--- config.mk ---
export PLATFORM = asap7
export DESIGN_NAME = sna_response_tx_vc
export DESIGN_NICKNAME = d
export VERILOG_FILES = /design/src/rtl/sna_response_tx_vc.sv
export SDC_FILE = /design/constraint.sdc
export NUM_CORES = 1
export LEC_CHECK = 0
export BUFFER_PORTS_ARGS = -buffer_cell BUFx2_ASAP7_75t_R
export CELL_PAD_IN_SITES_DETAIL_PLACEMENT = 1
export CELL_PAD_IN_SITES_GLOBAL_PLACEMENT = 2
export CORE_ASPECT_RATIO = 1.25
export CORE_MARGIN = 2
export CORE_UTILIZATION = 28
export CORNER = WC
export DETAILED_ROUTE_END_ITERATION = 7
export GPL_TIMING_DRIVEN = 0
export PLACE_DENSITY_LB_ADDON = 0.1
export SLEW_MARGIN = 5
export SYNTH_ARGS = -nofsm -noshare
export SYNTH_HDL_FRONTEND = slang
export SYNTH_SLANG_ARGS = --single-unit
--- constraint.sdc ---
# times in ps, capacitances in fF
create_clock -name clock -period 685 [get_ports clock]
set_input_delay 137 -clock clock [delete_from_list [all_inputs] [get_ports clock]]
set_output_delay 137 -clock clock [all_outputs]
set_load 1 [all_outputs]
--- src/rtl/sna_response_tx_vc.sv ---
// AXI4-Lite read/write response to NoC packetizer: captures one response,
// claims a free virtual channel and emits a header/[body]/tail flit sequence.
module sna_response_tx_vc #(
    parameter int DATA_W = 32,
    parameter int FLIT_W = DATA_W + 5,
    parameter int NUM_VC = 8
) (
    input  logic              clock,
    input  logic              reset,
    input  logic [FLIT_W-1:0] header,
    input  logic [FLIT_W-1:0] tail,
    input  logic              rvalid,
    input  logic [DATA_W-1:0] rdata,
    input  logic [1:0]        rresp,
    output logic              rready,
    input  logic              bvalid,
    input  logic [1:0]        bresp,
    output logic              bready,
    input  logic [NUM_VC-1:0] is_allocatable,
    input  logic [NUM_VC-1:0] is_on_off,
    output logic [FLIT_W-1:0] noc_data,
    output logic              is_valid,
    output logic [NUM_VC-1:0] vc_sel,
    output logic              busy
);

    // state | meaning
    // IDLE  | waiting for a read or write response; ready may be granted
    // ALLOC | response captured, searching for a free VC with credit
    // HEAD  | presenting the header flit
    // BODY  | presenting the read-data flit (read packets only)
    // TAIL  | presenting the tail flit carrying the response code
    typedef enum logic [2:0] {IDLE, ALLOC, HEAD, BODY, TAIL} state_t;

    state_t              state;
    logic [DATA_W-1:0]   data_q;
    logic [1:0]          resp_q;
    logic                is_read_q;
    logic                last_b;
    logic                grant_r;
    logic                grant_b;
    logic [NUM_VC-1:0]   cand;
    logic [NUM_VC-1:0]   pick;
    logic                sel_on;
    logic [FLIT_W-1:0]   tail_flit;

    // Round-robin: with both valid, the channel not served last wins.
    always_comb begin
        grant_r = rvalid && (!bvalid || last_b);
        grant_b = bvalid && !grant_r;
        rready  = (state == IDLE) && grant_r && !reset;
        bready  = (state == IDLE) && grant_b && !reset;
    end

    always_comb begin
        cand = is_allocatable & is_on_off;
        pick = '0;
        for (int i = NUM_VC - 1; i >= 0; i--) begin
            if (cand[i]) begin
                pick    = '0;
                pick[i] = 1'b1;
            end
        end
    end

    always_comb begin
        sel_on   = |(is_on_off & vc_sel);
        busy     = (state != IDLE);
        is_valid = ((state == HEAD) || (state == BODY) || (state == TAIL)) && sel_on;
        tail_flit = tail;
        tail_flit[DATA_W+1:DATA_W] = resp_q;
        case (state)
            HEAD:    noc_data = header;
            BODY:    noc_data = FLIT_W'({3'b000, resp_q, data_q});
            TAIL:    noc_data = tail_flit;
            default: noc_data = '0;
        endcase
    end

    always_ff @(posedge clock or posedge reset) begin
        if (reset) begin
            state     <= IDLE;
            data_q    <= '0;
            resp_q    <= '0;
            is_read_q <= 1'b0;
            last_b    <= 1'b1;
            vc_sel    <= '0;
        end else begin
            case (state)
                IDLE: begin
                    if (grant_r) begin
                        data_q    <= rdata;
                        resp_q    <= rresp;
                        is_read_q <= 1'b1;
                        last_b    <= 1'b0;
                        state     <= ALLOC;
                    end else if (grant_b) begin
                        data_q    <= '0;
                        resp_q    <= bresp;
                        is_read_q <= 1'b0;
                        last_b    <= 1'b1;
                        state     <= ALLOC;
                    end
                end
                ALLOC: begin
                    if (|pick) begin
                        vc_sel <= pick;
                        state  <= HEAD;
                    end
                end
                HEAD: begin
                    if (is_valid) state <= is_read_q ? BODY : TAIL;
                end
                BODY: begin
                    if (is_valid) state <= TAIL;
                end
                TAIL: begin
                    if (is_valid) begin
                        vc_sel <= '0;
                        state  <= IDLE;
                    end
                end
                default: state <= IDLE;
            endcase
        end
    end

endmodule

--- asap7_excerpts/config.mk ---
# Excerpt of asap7/config.mk
# A value set with ?= is a default, which the design's own settings replace.
export DONT_USE_CELLS          = *x1p*_ASAP7* *xp*_ASAP7*
export DONT_USE_CELLS          += SDF* ICG*
export IO_PLACER_H             ?= M4
export IO_PLACER_V             ?= M5
export PLACE_DENSITY ?= 0.60
export MIN_ROUTING_LAYER       ?= M2
export MIN_CLK_ROUTING_LAYER   ?= M4
export MAX_ROUTING_LAYER       ?= M7
--- asap7_excerpts/tech.lef ---
# Excerpt of asap7/lef/asap7_tech_1x_201209.lef
LAYER M2
  TYPE ROUTING ;
  DIRECTION HORIZONTAL ;
  WIDTH 0.018 ;
  PITCH 0.045 0.036 ;
END M2
LAYER M3
  TYPE ROUTING ;
  DIRECTION VERTICAL ;
  PITCH 0.036 ;
  WIDTH 0.018 ;
END M3
LAYER M4
  TYPE ROUTING ;
  DIRECTION HORIZONTAL ;
  PITCH 0.048 ;
  WIDTH 0.024 ;
END M4
LAYER M5
  TYPE ROUTING ;
  DIRECTION VERTICAL ;
  PITCH 0.048 ;
  WIDTH 0.024 ;
END M5
LAYER M6
  TYPE ROUTING ;
  DIRECTION HORIZONTAL ;
  PITCH 0.064 ;
  WIDTH 0.032 ;
END M6
LAYER M7
  TYPE ROUTING ;
  DIRECTION VERTICAL ;
  PITCH 0.064 ;
  WIDTH 0.032 ;
  TYPE ROUTING ;
  DIRECTION VERTICAL ;
END M7
# Excerpt of asap7/lef/asap7sc7p5t_28_R_1x_220121a.lef
SITE asap7sc7p5t
  CLASS CORE ;
  SIZE 0.054 BY 0.270 ;
END asap7sc7p5t
--- asap7_excerpts/setRC.tcl ---
# Excerpt of asap7/setRC.tcl
# Resistance in kohm and capacitance in fF, per um of wire. Final timing uses extracted values instead.
set_layer_rc -layer M2 -resistance 4.62311E-02 -capacitance 1.84542E-01
set_layer_rc -layer M3 -resistance 3.63251E-02 -capacitance 1.53955E-01
set_layer_rc -layer M4 -resistance 2.03083E-02 -capacitance 1.89434E-01
set_layer_rc -layer M5 -resistance 1.93005E-02 -capacitance 1.71593E-01
set_layer_rc -layer M6 -resistance 1.18619E-02 -capacitance 1.76146E-01
set_layer_rc -layer M7 -resistance 1.25311E-02 -capacitance 1.47030E-01
set_wire_rc -signal -resistance 3.23151E-02 -capacitance 1.73323E-01
set_wire_rc -clock -resistance 5.13971E-02 -capacitance 1.44549E-01
--- asap7_excerpts/cells.lib ---
/* An excerpt, not the whole library; the values are those that the flow read. Cells: for some kinds
   of gate, the type with the most instances after synthesis of the first run. It also covers part
   of the worst setup path after synthesis of the first run. Delay tables are given for some arcs of
   that path, cut to the rows and columns near its slews and loads. Further tables are examples,
   with their first few index points only. All files have the units and conditions of the first.
   Other cells, attributes and tables are omitted. */
/* asap7/lib/NLDM/asap7sc7p5t_AO_RVT_SS_nldm_211120.lib.gz */
library (asap7sc7p5t_AO_RVT_SS_nldm_211120) {
  delay_model : table_lookup;
  capacitive_load_unit (1,ff);
  leakage_power_unit : "1pW";
  time_unit : "1ps";
  voltage_unit : "1V";
  input_threshold_pct_fall : 50;
  input_threshold_pct_rise : 50;
  nom_temperature : 100;
  nom_voltage : 0.63;
  output_threshold_pct_fall : 50;
  output_threshold_pct_rise : 50;
  slew_lower_threshold_pct_fall : 10;
  slew_lower_threshold_pct_rise : 10;
  slew_upper_threshold_pct_fall : 90;
  slew_upper_threshold_pct_rise : 90;
  operating_conditions (PVT_0P63V_100C) {
    process : 1;
    temperature : 100;
    voltage : 0.63;
  }
  power_lut_template (power_template_7x7_x1) {
    variable_1 : input_transition_time;
    variable_2 : total_output_net_capacitance;
  }
  cell (AO22x1_ASAP7_75t_R) {
    area : 0.13122;
    leakage_power () {
      value : 1510.12;
    }
    pin (Y) {
      direction : output;
      function : "(A1 * A2) + (B1 * B2)";
      internal_power () {
        related_pin : "B2";
        when : "(!A1 * !A2 * B1)";
        rise_power (power_template_7x7_x1) {
          index_1 ("5, 10, 20");
          index_2 ("0.72, 1.44");
          values ( \
            "0.0840457, 0.0871808", \
            "0.0824583, 0.0854014", \
            "0.0797047, 0.0822303" \
          );
        }
      }
    }
    pin (A1) {
      direction : input;
      capacitance : 0.347415;
      rise_capacitance : 0.347415;
      fall_capacitance : 0.346017;
    }
    pin (A2) {
      direction : input;
      capacitance : 0.380679;
      rise_capacitance : 0.378304;
      fall_capacitance : 0.380679;
    }
    pin (B1) {
      direction : input;
      capacitance : 0.36981;
      rise_capacitance : 0.36981;
      fall_capacitance : 0.365026;
    }
    pin (B2) {
      direction : input;
      capacitance : 0.395381;
      rise_capacitance : 0.395381;
      fall_capacitance : 0.395198;
    }
  }
}
/* asap7/lib/NLDM/asap7sc7p5t_INVBUF_RVT_SS_nldm_220122.lib.gz */
library (asap7sc7p5t_INVBUF_RVT_SS_nldm_211120) {
  lu_table_template (delay_template_7x7_x1) {
    variable_1 : input_net_transition;
    variable_2 : total_output_net_capacitance;
  }
  cell (BUFx2_ASAP7_75t_R) {
    area : 0.0729;
    leakage_power () {
      value : 1885.9;
    }
    pin (Y) {
      direction : output;
      function : "A";
    }
    pin (A) {
      direction : input;
      capacitance : 0.5065;
      rise_capacitance : 0.5065;
      fall_capacitance : 0.506375;
    }
  }
  cell (INVx1_ASAP7_75t_R) {
    area : 0.04374;
    leakage_power () {
      value : 707.158;
    }
    pin (Y) {
      direction : output;
      function : "!A";
      timing () {
        related_pin : "A";
        timing_sense : negative_unate;
        timing_type : combinational;
        cell_rise (delay_template_7x7_x1) {
          index_1 ("5, 10");
          index_2 ("23.04, 46.08");
          values ( \
            "152.711, 299.817", \
            "154.471, 301.598" \
          );
        }
      }
    }
    pin (A) {
      direction : input;
      capacitance : 0.578766;
      rise_capacitance : 0.578766;
      fall_capacitance : 0.578112;
    }
  }
}
/* asap7/lib/NLDM/asap7sc7p5t_SEQ_RVT_SS_nldm_220123.lib */
library (asap7sc7p5t_SEQ_RVT_SS_nldm_220123) {
  power_lut_template (passive_power_template_7x1) {
    variable_1 : input_transition_time;
  }
  cell (DFFASRHQNx1_ASAP7_75t_R) {
    area : 0.37908;
    leakage_power () {
      value : 4004.39;
    }
    pin (QN) {
      direction : output;
      function : "IQN";
    }
    pin (CLK) {
      direction : input;
      capacitance : 0.433982;
      rise_capacitance : 0.433982;
      fall_capacitance : 0.433396;
      internal_power () {
        when : "(!D * !RESETN * !SETN * !QN)";
        rise_power (passive_power_template_7x1) {
          index_1 ("5, 10, 20");
          values ( \
            "0.212268, 0.210696, 0.208206" \
          );
        }
      }
    }
    pin (D) {
      direction : input;
      capacitance : 0.527811;
      rise_capacitance : 0.527811;
      fall_capacitance : 0.521693;
    }
    pin (RESETN) {
      direction : input;
      capacitance : 0.704025;
      rise_capacitance : 0.704025;
      fall_capacitance : 0.701066;
    }
    pin (SETN) {
      direction : input;
      capacitance : 1.02641;
      rise_capacitance : 1.02641;
      fall_capacitance : 1.0259;
    }
    ff (IQN,IQNN) {
      clear : "!SETN";
      clocked_on : "CLK";
      next_state : "!D";
      preset : "!RESETN";
    }
  }
}
/* asap7/lib/NLDM/asap7sc7p5t_SIMPLE_RVT_SS_nldm_211120.lib.gz */
library (asap7sc7p5t_SIMPLE_RVT_SS_nldm_211120) {
  lu_table_template (delay_template_7x7_x1) {
    variable_1 : input_net_transition;
    variable_2 : total_output_net_capacitance;
  }
  cell (AND3x1_ASAP7_75t_R) {
    area : 0.08748;
    pin (Y) {
      direction : output;
      function : "(A * B * C)";
      timing () {
        related_pin : "A";
        timing_sense : positive_unate;
        timing_type : combinational;
        cell_rise (delay_template_7x7_x1) {
          index_1 ("160, 320");
          index_2 ("0.72, 1.44, 2.88");
          values ( \
            "64.2065, 70.3738, 81.1003", \
            "83.2078, 89.9313, 100.73" \
          );
        }
      }
    }
    pin (A) {
      direction : input;
      capacitance : 0.548668;
      rise_capacitance : 0.547046;
      fall_capacitance : 0.548668;
    }
    pin (B) {
      direction : input;
      capacitance : 0.511133;
      rise_capacitance : 0.511133;
      fall_capacitance : 0.501984;
    }
    pin (C) {
      direction : input;
      capacitance : 0.510343;
      rise_capacitance : 0.510343;
      fall_capacitance : 0.499426;
    }
  }
}
; ---- The excerpt's cells in the synthesized netlist of the first run
[synth_cells_by_type]
columns = cell_type, n, area_um2
row1 = AO22x1, 77, 10.104
row2 = BUFx2, 56, 4.082
row3 = DFFASRHQNx1, 47, 17.817
row4 = INVx1, 44, 1.925
row5 = AND3x1, 11, 0.962
row6 = other types (21), 97, 10.337
row7 = total, 332, 45.227

; ---- Cell delays on the worst setup path before layout of the first run
; OpenSTA, ideal clock, no wires.
[synth_launch]
path_kind = in2out
port_arrival_ps = 137.0
[synth_arcs]
columns = cell_type, arc, edge_in_out, input_transition_ps, load_fF, arc_delay_ps
row1 = INVx1, A->Y, fall->rise, 0.0, 34.51, 224.1
row2 = AND3x1, A->Y, rise->rise, 490.2, 1.00, 106.3
[synth_capture]
arrival_time_ps = 467.4
required_ps = 548.0
path_slack_ps = 80.6

==> metrics.yaml, run 1 <==
run:
  maxCapViolations: 0
finish:
  fin_area_um2: 64.6
  diodes: 0
  drive_gt1_share_pct: 48.8
  finalNetCount: 693
  syn_to_final_growth_pct: 42.8
clock_tree:
  ctsResizeCount: 0
  cts_sinks: 47
  cts-buffers-inserted: 5
  postCtsSetupRepairBufs: 0
  path_clk_slew_ps: 42
  cts_hold_buf: 0
  cts_root_buf: "BUFx4"
  clockBufferDepth: 2
  h-tree-depth: 2
  tritoncts: "done"
  clock_latency_ps: 84
logic_synthesis:
  synth_comb_area_leader: "compound AO/OA/AOI/OAI gates"
  synth_area_leaders: "DFFASRHQNx1 39%, AO22x1 22%, AO32x1 9.8%, BUFx2 9.0%, INVx1 4.3%"
  yosysTopAreaCell: "DFFASRHQNx1"
  ys_ff_latch: 47
  synth_xor_area_share_pct: 0
  syn_inst: 332
  syn_area_um2: 45.2
  syn_area_per_cell_um2: 0.136
  synth-simple-area-share_pct: 7.90
  yosysSeqAreaShare_pct: 39.4
  synth_top_area_share_pct: 39.4
  synth_compound_area_share_pct: 37.0
  ys_types: 26
  synth_fa_ha_area_share_pct: 0
  yosys_warnings: 1
floorplan:
  dieArea_um2: 280
  num_rows: 52
  core_um2: 158
  die_w_um: 15.4
  initial_core_util_pct: 28.5
  fp.dieH_um: 18.2
  ios: 179
setup_path:
  worstPathArrival_ps: 488
  slowest_stage: "DFFASRHQNx1"
  crit_path_start_kind: "register"
  r2r_end: "vc_sel[3]"
  r2r_start: "vc_sel[4]"
  crit_required_ps: 548
  path_buf_inv: 3
  r2r_slack_ps: 256
  slowest_delay_ps: 127
  critPathTopFamily: "buffers and inverters"
  criticalPathCategory: "register to primary output"
  cpMostUsedCell: "BUFx2"
  crit_chain: "INVx1 -> AND3x1 -> BUFx2 -> AO22x1 -> BUFx2"
  reg2reg_depth: 7
  crit_fanout: 10
  end_kind: "primary output"
route:
  ant_nets: 0
  first_iter_violations: 60
  vias: 4133
  drc: 0
  wl_per_cell_um: 2.37
  wl_um: 1580
  first_pass_iters: 4
  via_per_inst: 6.19
sta:
  final_max_slew_viol_count: 0
  setup_slack_ps: 60.0
  setup_viol: 0
  fin_hold_ws_ps: 63.6
  fmax_ghz: 1.60
  clock_skew_ps: 6.08
  maxSlewHeadroom_pct: 68.6
  tightestPinTransition_ps: 101
  finalSetupTns_ps: 0
  fin_crit_ps: 625
  grt_setup_unrepaired: "no"
  final.period_utilization_pct: 91.2
  hold_violations: 0
placed_design:
  dp_hpwl_um: 1330
  postPlaceCellArea_um2: 63.6
  portBuffers: 176
  place.gp.congestion: 0.541
  place_ws_ps: 154
global_routing:
  grt_max_degree: 22
  grt_pass1_wl_um: 2320
  grt_overflow: 0
  grt_pass1_vias: 4331
  gr-usage-all-layers_pct: 6.72
power_and_ir_drop:
  p_per_area_nw_per_um2: 5600
  ir_worst_vdd_uv: 1790
  total_leakage_power_nw: 643
hold_path:
  min_path_type: "primary input to async pin"
status:
  status: "complete, no violations"
power by group:
part / switching [mW] / leakage [nW] / internal (mW)
Combinational: 0.106 / 528 / 0.117
Clock: 0.0208 / 16.9 / 0.0195
Sequential: 0.0102 / 98.3 / 0.0875
layout by cell type, fill, tap and decap left out, types with 3 or more instances in the layout:
cell | Yosys | final
AO21x1 | 7 | 7
AO32x1 | 38 | 38
INVx1 | 44 | 43
AND3x1 | 11 | 11
NAND2x1 | 4 | 4
BUFx2 | 56 | 232
TIEHIx1 | 1 | 47
INVx2 | 5 | 5
BUFx3 | 6 | 6
DFFASRHQNx1 | 47 | 47
BUFx4 | 0 | 5
NOR2x1 | 3 | 3
INVx3 | 3 | 5
AO22x1 | 77 | 77
AND2x2 | 11 | 11
OA21x2 | 3 | 3
routing by layer:
metal	vias up	track usage, %	wire length [µm]
M7	-	0	0
M6	0	0	0
M5	2	4.88	198
M4	126	3.25	156
M3	234	13.0	703
M2	2161	12.1	525
M1	1610	-	-
per-stage QoR:
stage               utilization, %  cells  power [mW]
global placement              39.8    658       0.325
floorplan                        -    378       0.258
CTS                           40.8    668       0.368
global route                  40.8    668       0.383
finish                        40.8    668       0.362
detailed placement            40.2    660       0.328
registers in the layout, indices dropped and copies added, names as in the netlist:
signal and count:
data_q 32, is_read_q 1, last_b 1, resp_q 2
state 3, vc_sel 8
Yosys cell counts (all sizes together):
| cell type | instances |
|---|---|
| OAI22 | 1 |
| INV | 52 |
| AO21 | 8 |
| TIEHI | 1 |
| AND4 | 2 |
| NAND3 | 1 |
| AO32 | 38 |
| AND3 | 11 |
| DFFASRHQN | 47 |
| AND5 | 1 |
| AO221 | 2 |
| OR4 | 1 |
| AO22 | 77 |
| OA21 | 3 |
| NAND2 | 5 |
| AOI21 | 2 |
| OAI21 | 2 |
| AOI22 | 2 |
| BUF | 62 |
| AND2 | 11 |
| NOR2 | 3 |
worst max-delay path by stage:
stage | start | end | slack (ps) | cells after the start
after detailed placement | state[0] | noc_data[32] | 154 | 5
after floorplan | reset | bready | 81 | 2
after global routing | state[0] | noc_data[32] | 31 | 5
final | state[0] | noc_data[32] | 60 | 5
after global placement | reset | bready | -79 | 4
after CTS | state[0] | noc_data[32] | 50 | 5
kinds of logic (layout without fill, tap and decap cells):
group | Yosys count | count (layout)
other | 1 | 47
buffers and inverters | 114 | 300
AOI/OAI and AO/OA | 135 | 135
and+or+nand+nor | 35 | 35
DFF | 47 | 47
final cells by class:
type / count / area, µm²
Tap cell: 104 / 3.03
Tie cell: 47 / 2.06
Multi-Input combinational cell: 170 / 20.3
Buffer: 62 / 4.61
Sequential cell: 47 / 17.8
Clock buffer: 7 / 0.889
Clock inverter: 1 / 0.0729
Fill cell: 1084 / 93.9
Timing Repair Buffer: 178 / 13.3
Inverter: 52 / 2.46
(Power assumes the default switching activity.)
==> run 2, diff against run 1 <==
BUFFER_PORTS_ARGS = unset   (was -buffer_cell BUFx2_ASAP7_75t_R)
CORE_UTILIZATION = 38   (was 28)
DONT_BUFFER_PORTS = 1   (was unset)
==> run 2 against run 1 <==
Compared with the run above:
- first-iteration DRC count increased by 27%
- power decreased by 14%
- cell count is 29% lower
- utilization increased by 3.4 points
- setup slack better by 27 ps
- largest power group unchanged
- cell area fell by 21%
- non-clock buffer count decreased by 177
- maximum frequency rose by 4.6%
- critical path depth down 1
- sequential cell count is the same
- routed wire length down 14%
==> metrics.yaml, run 2 (same netlist as run 1, synthesis figures left out) <==
status:
  status: "complete, no violations"
global_routing:
  grtUsagem3_pct: 13.2  # +0.20 points
  grt_most_used_layer: "M3"
  gr-usage-all-layers_pct: 7.23  # +0.51 points
  grt_pass1_vias: 3430  # -21%
  grt_max_degree: 26  # +18%
  grt_pass1_wl_um: 2020  # -13%
  grtUsagem2_pct: 12.3  # +0.20 points
  grtUsagem4_pct: 5.12  # +1.9 points
  grt_overflow: 0  # unchanged
power_and_ir_drop:
  p_per_area_nw_per_um2: 6160  # +9.9%
  total_leakage_power_nw: 431  # -33%
  ir_worst_vdd_uv: 1240  # -31%
sta:
  finalSetupTns_ps: 0  # unchanged
  grt_setup_unrepaired: "no"
  setup_slack_ps: 87.4  # +27.4 ps
  setup_viol: 0  # unchanged
  maxSlewHeadroom_pct: 61.0  # -7.6 points
  clock_skew_ps: 5.61  # -0.467 ps
  fmax_ghz: 1.67  # +4.6%
  fin_hold_ws_ps: 44.9  # -18.6 ps
  final.period_utilization_pct: 87.2  # -4.0 points
  final_max_slew_viol_count: 0  # unchanged
  hold_violations: 0  # unchanged
  fin_crit_ps: 598  # -27.4 ps
  tightestPinTransition_ps: 125  # +24.3 ps
finish:
  finalNetCount: 516  # -26%
  drive_gt1_share_pct: 24.9  # -24 points
  syn_to_final_growth_pct: 12.2
  mostFrequentLayoutCells: "77 x AO22x1, 57 x BUFx2, 47 x DFFASRHQNx1, 47 x TIEHIx1, 43 x INVx1"
  top_regs: "data_q: 32 flops, vc_sel: 8 flops, state: 3 flops"
  final_common_cell: "AO22x1"
  diodes: 0  # unchanged
  regMostFlops: "data_q"
  fin_area_um2: 50.7  # -21%
  largest_reg_flops: 32  # unchanged
setup_path:
  crit_path_start_kind: "register"
  critPathTopFamily: "flip-flops"
  slowest_stage: "DFFASRHQNx1"
  criticalPathCategory: "register to primary output"
  crit_required_ps: 548  # about the same
  worstPathArrival_ps: 461  # -27 ps
  crit_chain: "INVx1 -> AND3x1 -> BUFx2 -> AO22x1"
  slowest_delay_ps: 125  # -2 ps
  crit_fanout: 10  # unchanged
  r2r_slack_ps: 258  # +2 ps
  end_kind: "primary output"
  path_buf_inv: 2  # -1
placed_design:
  place.gp.congestion: 0.556  # +2.7%
  dp_hpwl_um: 1120  # -15%
  postPlaceCellArea_um2: 50.2  # -21%
  place_ws_ps: 184  # +30.0 ps
  portBuffers: 0  # -100%
clock_tree:
  ctsResizeCount: 0  # unchanged
  postCtsSetupRepairBufs: 0  # unchanged
  cts_sinks: 47  # unchanged
  cts_root_buf: "BUFx4"
  clock_latency_ps: 83  # about the same
  cts-buffers-inserted: 5  # unchanged
  h-tree-depth: 2  # unchanged
  path_clk_slew_ps: 38  # -4 ps
  cts_hold_buf: 0  # unchanged
  tritoncts: "done"
  clockBufferDepth: 2  # unchanged
route:
  first_iter_violations: 76  # +27%
  wl_um: 1370  # -14%
  ant_nets: 0  # unchanged
  first_pass_iters: 4  # unchanged
  vias: 3474  # -16%
  drc: 0  # unchanged
  via_per_inst: 7.34  # +19%
  wl_per_cell_um: 2.89  # +22%
hold_path:
  min_path_type: "primary input to async pin"
floorplan:
  fp.dieH_um: 16.2  # -11%
  ios: 179  # unchanged
  num_rows: 44  # -15%
  initial_core_util_pct: 39.4  # +11 points
  dieArea_um2: 223  # -20%
  core_um2: 115  # -28%
  die_w_um: 13.8  # -10%
run:
  maxCapViolations: 0  # unchanged
-- run 2: final timing paths --
check	from	endpoint	cells after the start
setup / recovery	state[0]	noc_data[32]	4
hold / removal	reset	data_q[16]	1
setup reg to reg	state[1]	vc_sel[2]	6
hold reg to reg	state[2]	state[2]	2
max in group asynchronous	reset	last_b	2
min in group clock	rresp[1]	resp_q[1]	1
-- run 2: metrics by stage --
| step | cells | power, mW | utilization (%) |
|---|---|---|---|
| after CTS | 473 | 0.318 | 44.2 |
| final | 473 | 0.312 | 44.2 |
| after floorplan | 378 | 0.258 | - |
| after global placement | 466 | 0.285 | 43.4 |
| after detailed placement | 467 | 0.288 | 43.7 |
| after global routing | 473 | 0.330 | 44.2 |
-- run 2: layout make-up --
type                       instances  area [µm²]
tap                               88        2.57
clock buffer                       6       0.583
timing repair buffer               1       0.321
inverter                          52        2.46
multi-input combinational        170        20.3
buffer                            62        4.61
sequential                        47        17.8
fill                             763        64.1
tie                               47        2.06
-- run 2: metal layers --
| layer | vias up | share of wire, % | wire [µm] |
|---|---|---|---|
| M4 | 104 | 14 | 187 |
| M2 | 1852 | 31 | 419 |
| M5 | 0 | 13 | 177 |
| M3 | 263 | 43 | 582 |
| M1 | 1255 | - | - |
| M6 | 0 | 0 | 0 |
| M7 | - | 0 | 0 |
-- run 2: power by group --
group / total, mW / internal [mW] / switching, mW / leakage, nW
Sequential: 0.0979 / 0.0876 / 0.0102 / 98.3
Combinational: 0.184 / 0.0893 / 0.0945 / 323
Clock: 0.0302 / 0.0115 / 0.0187 / 9.19
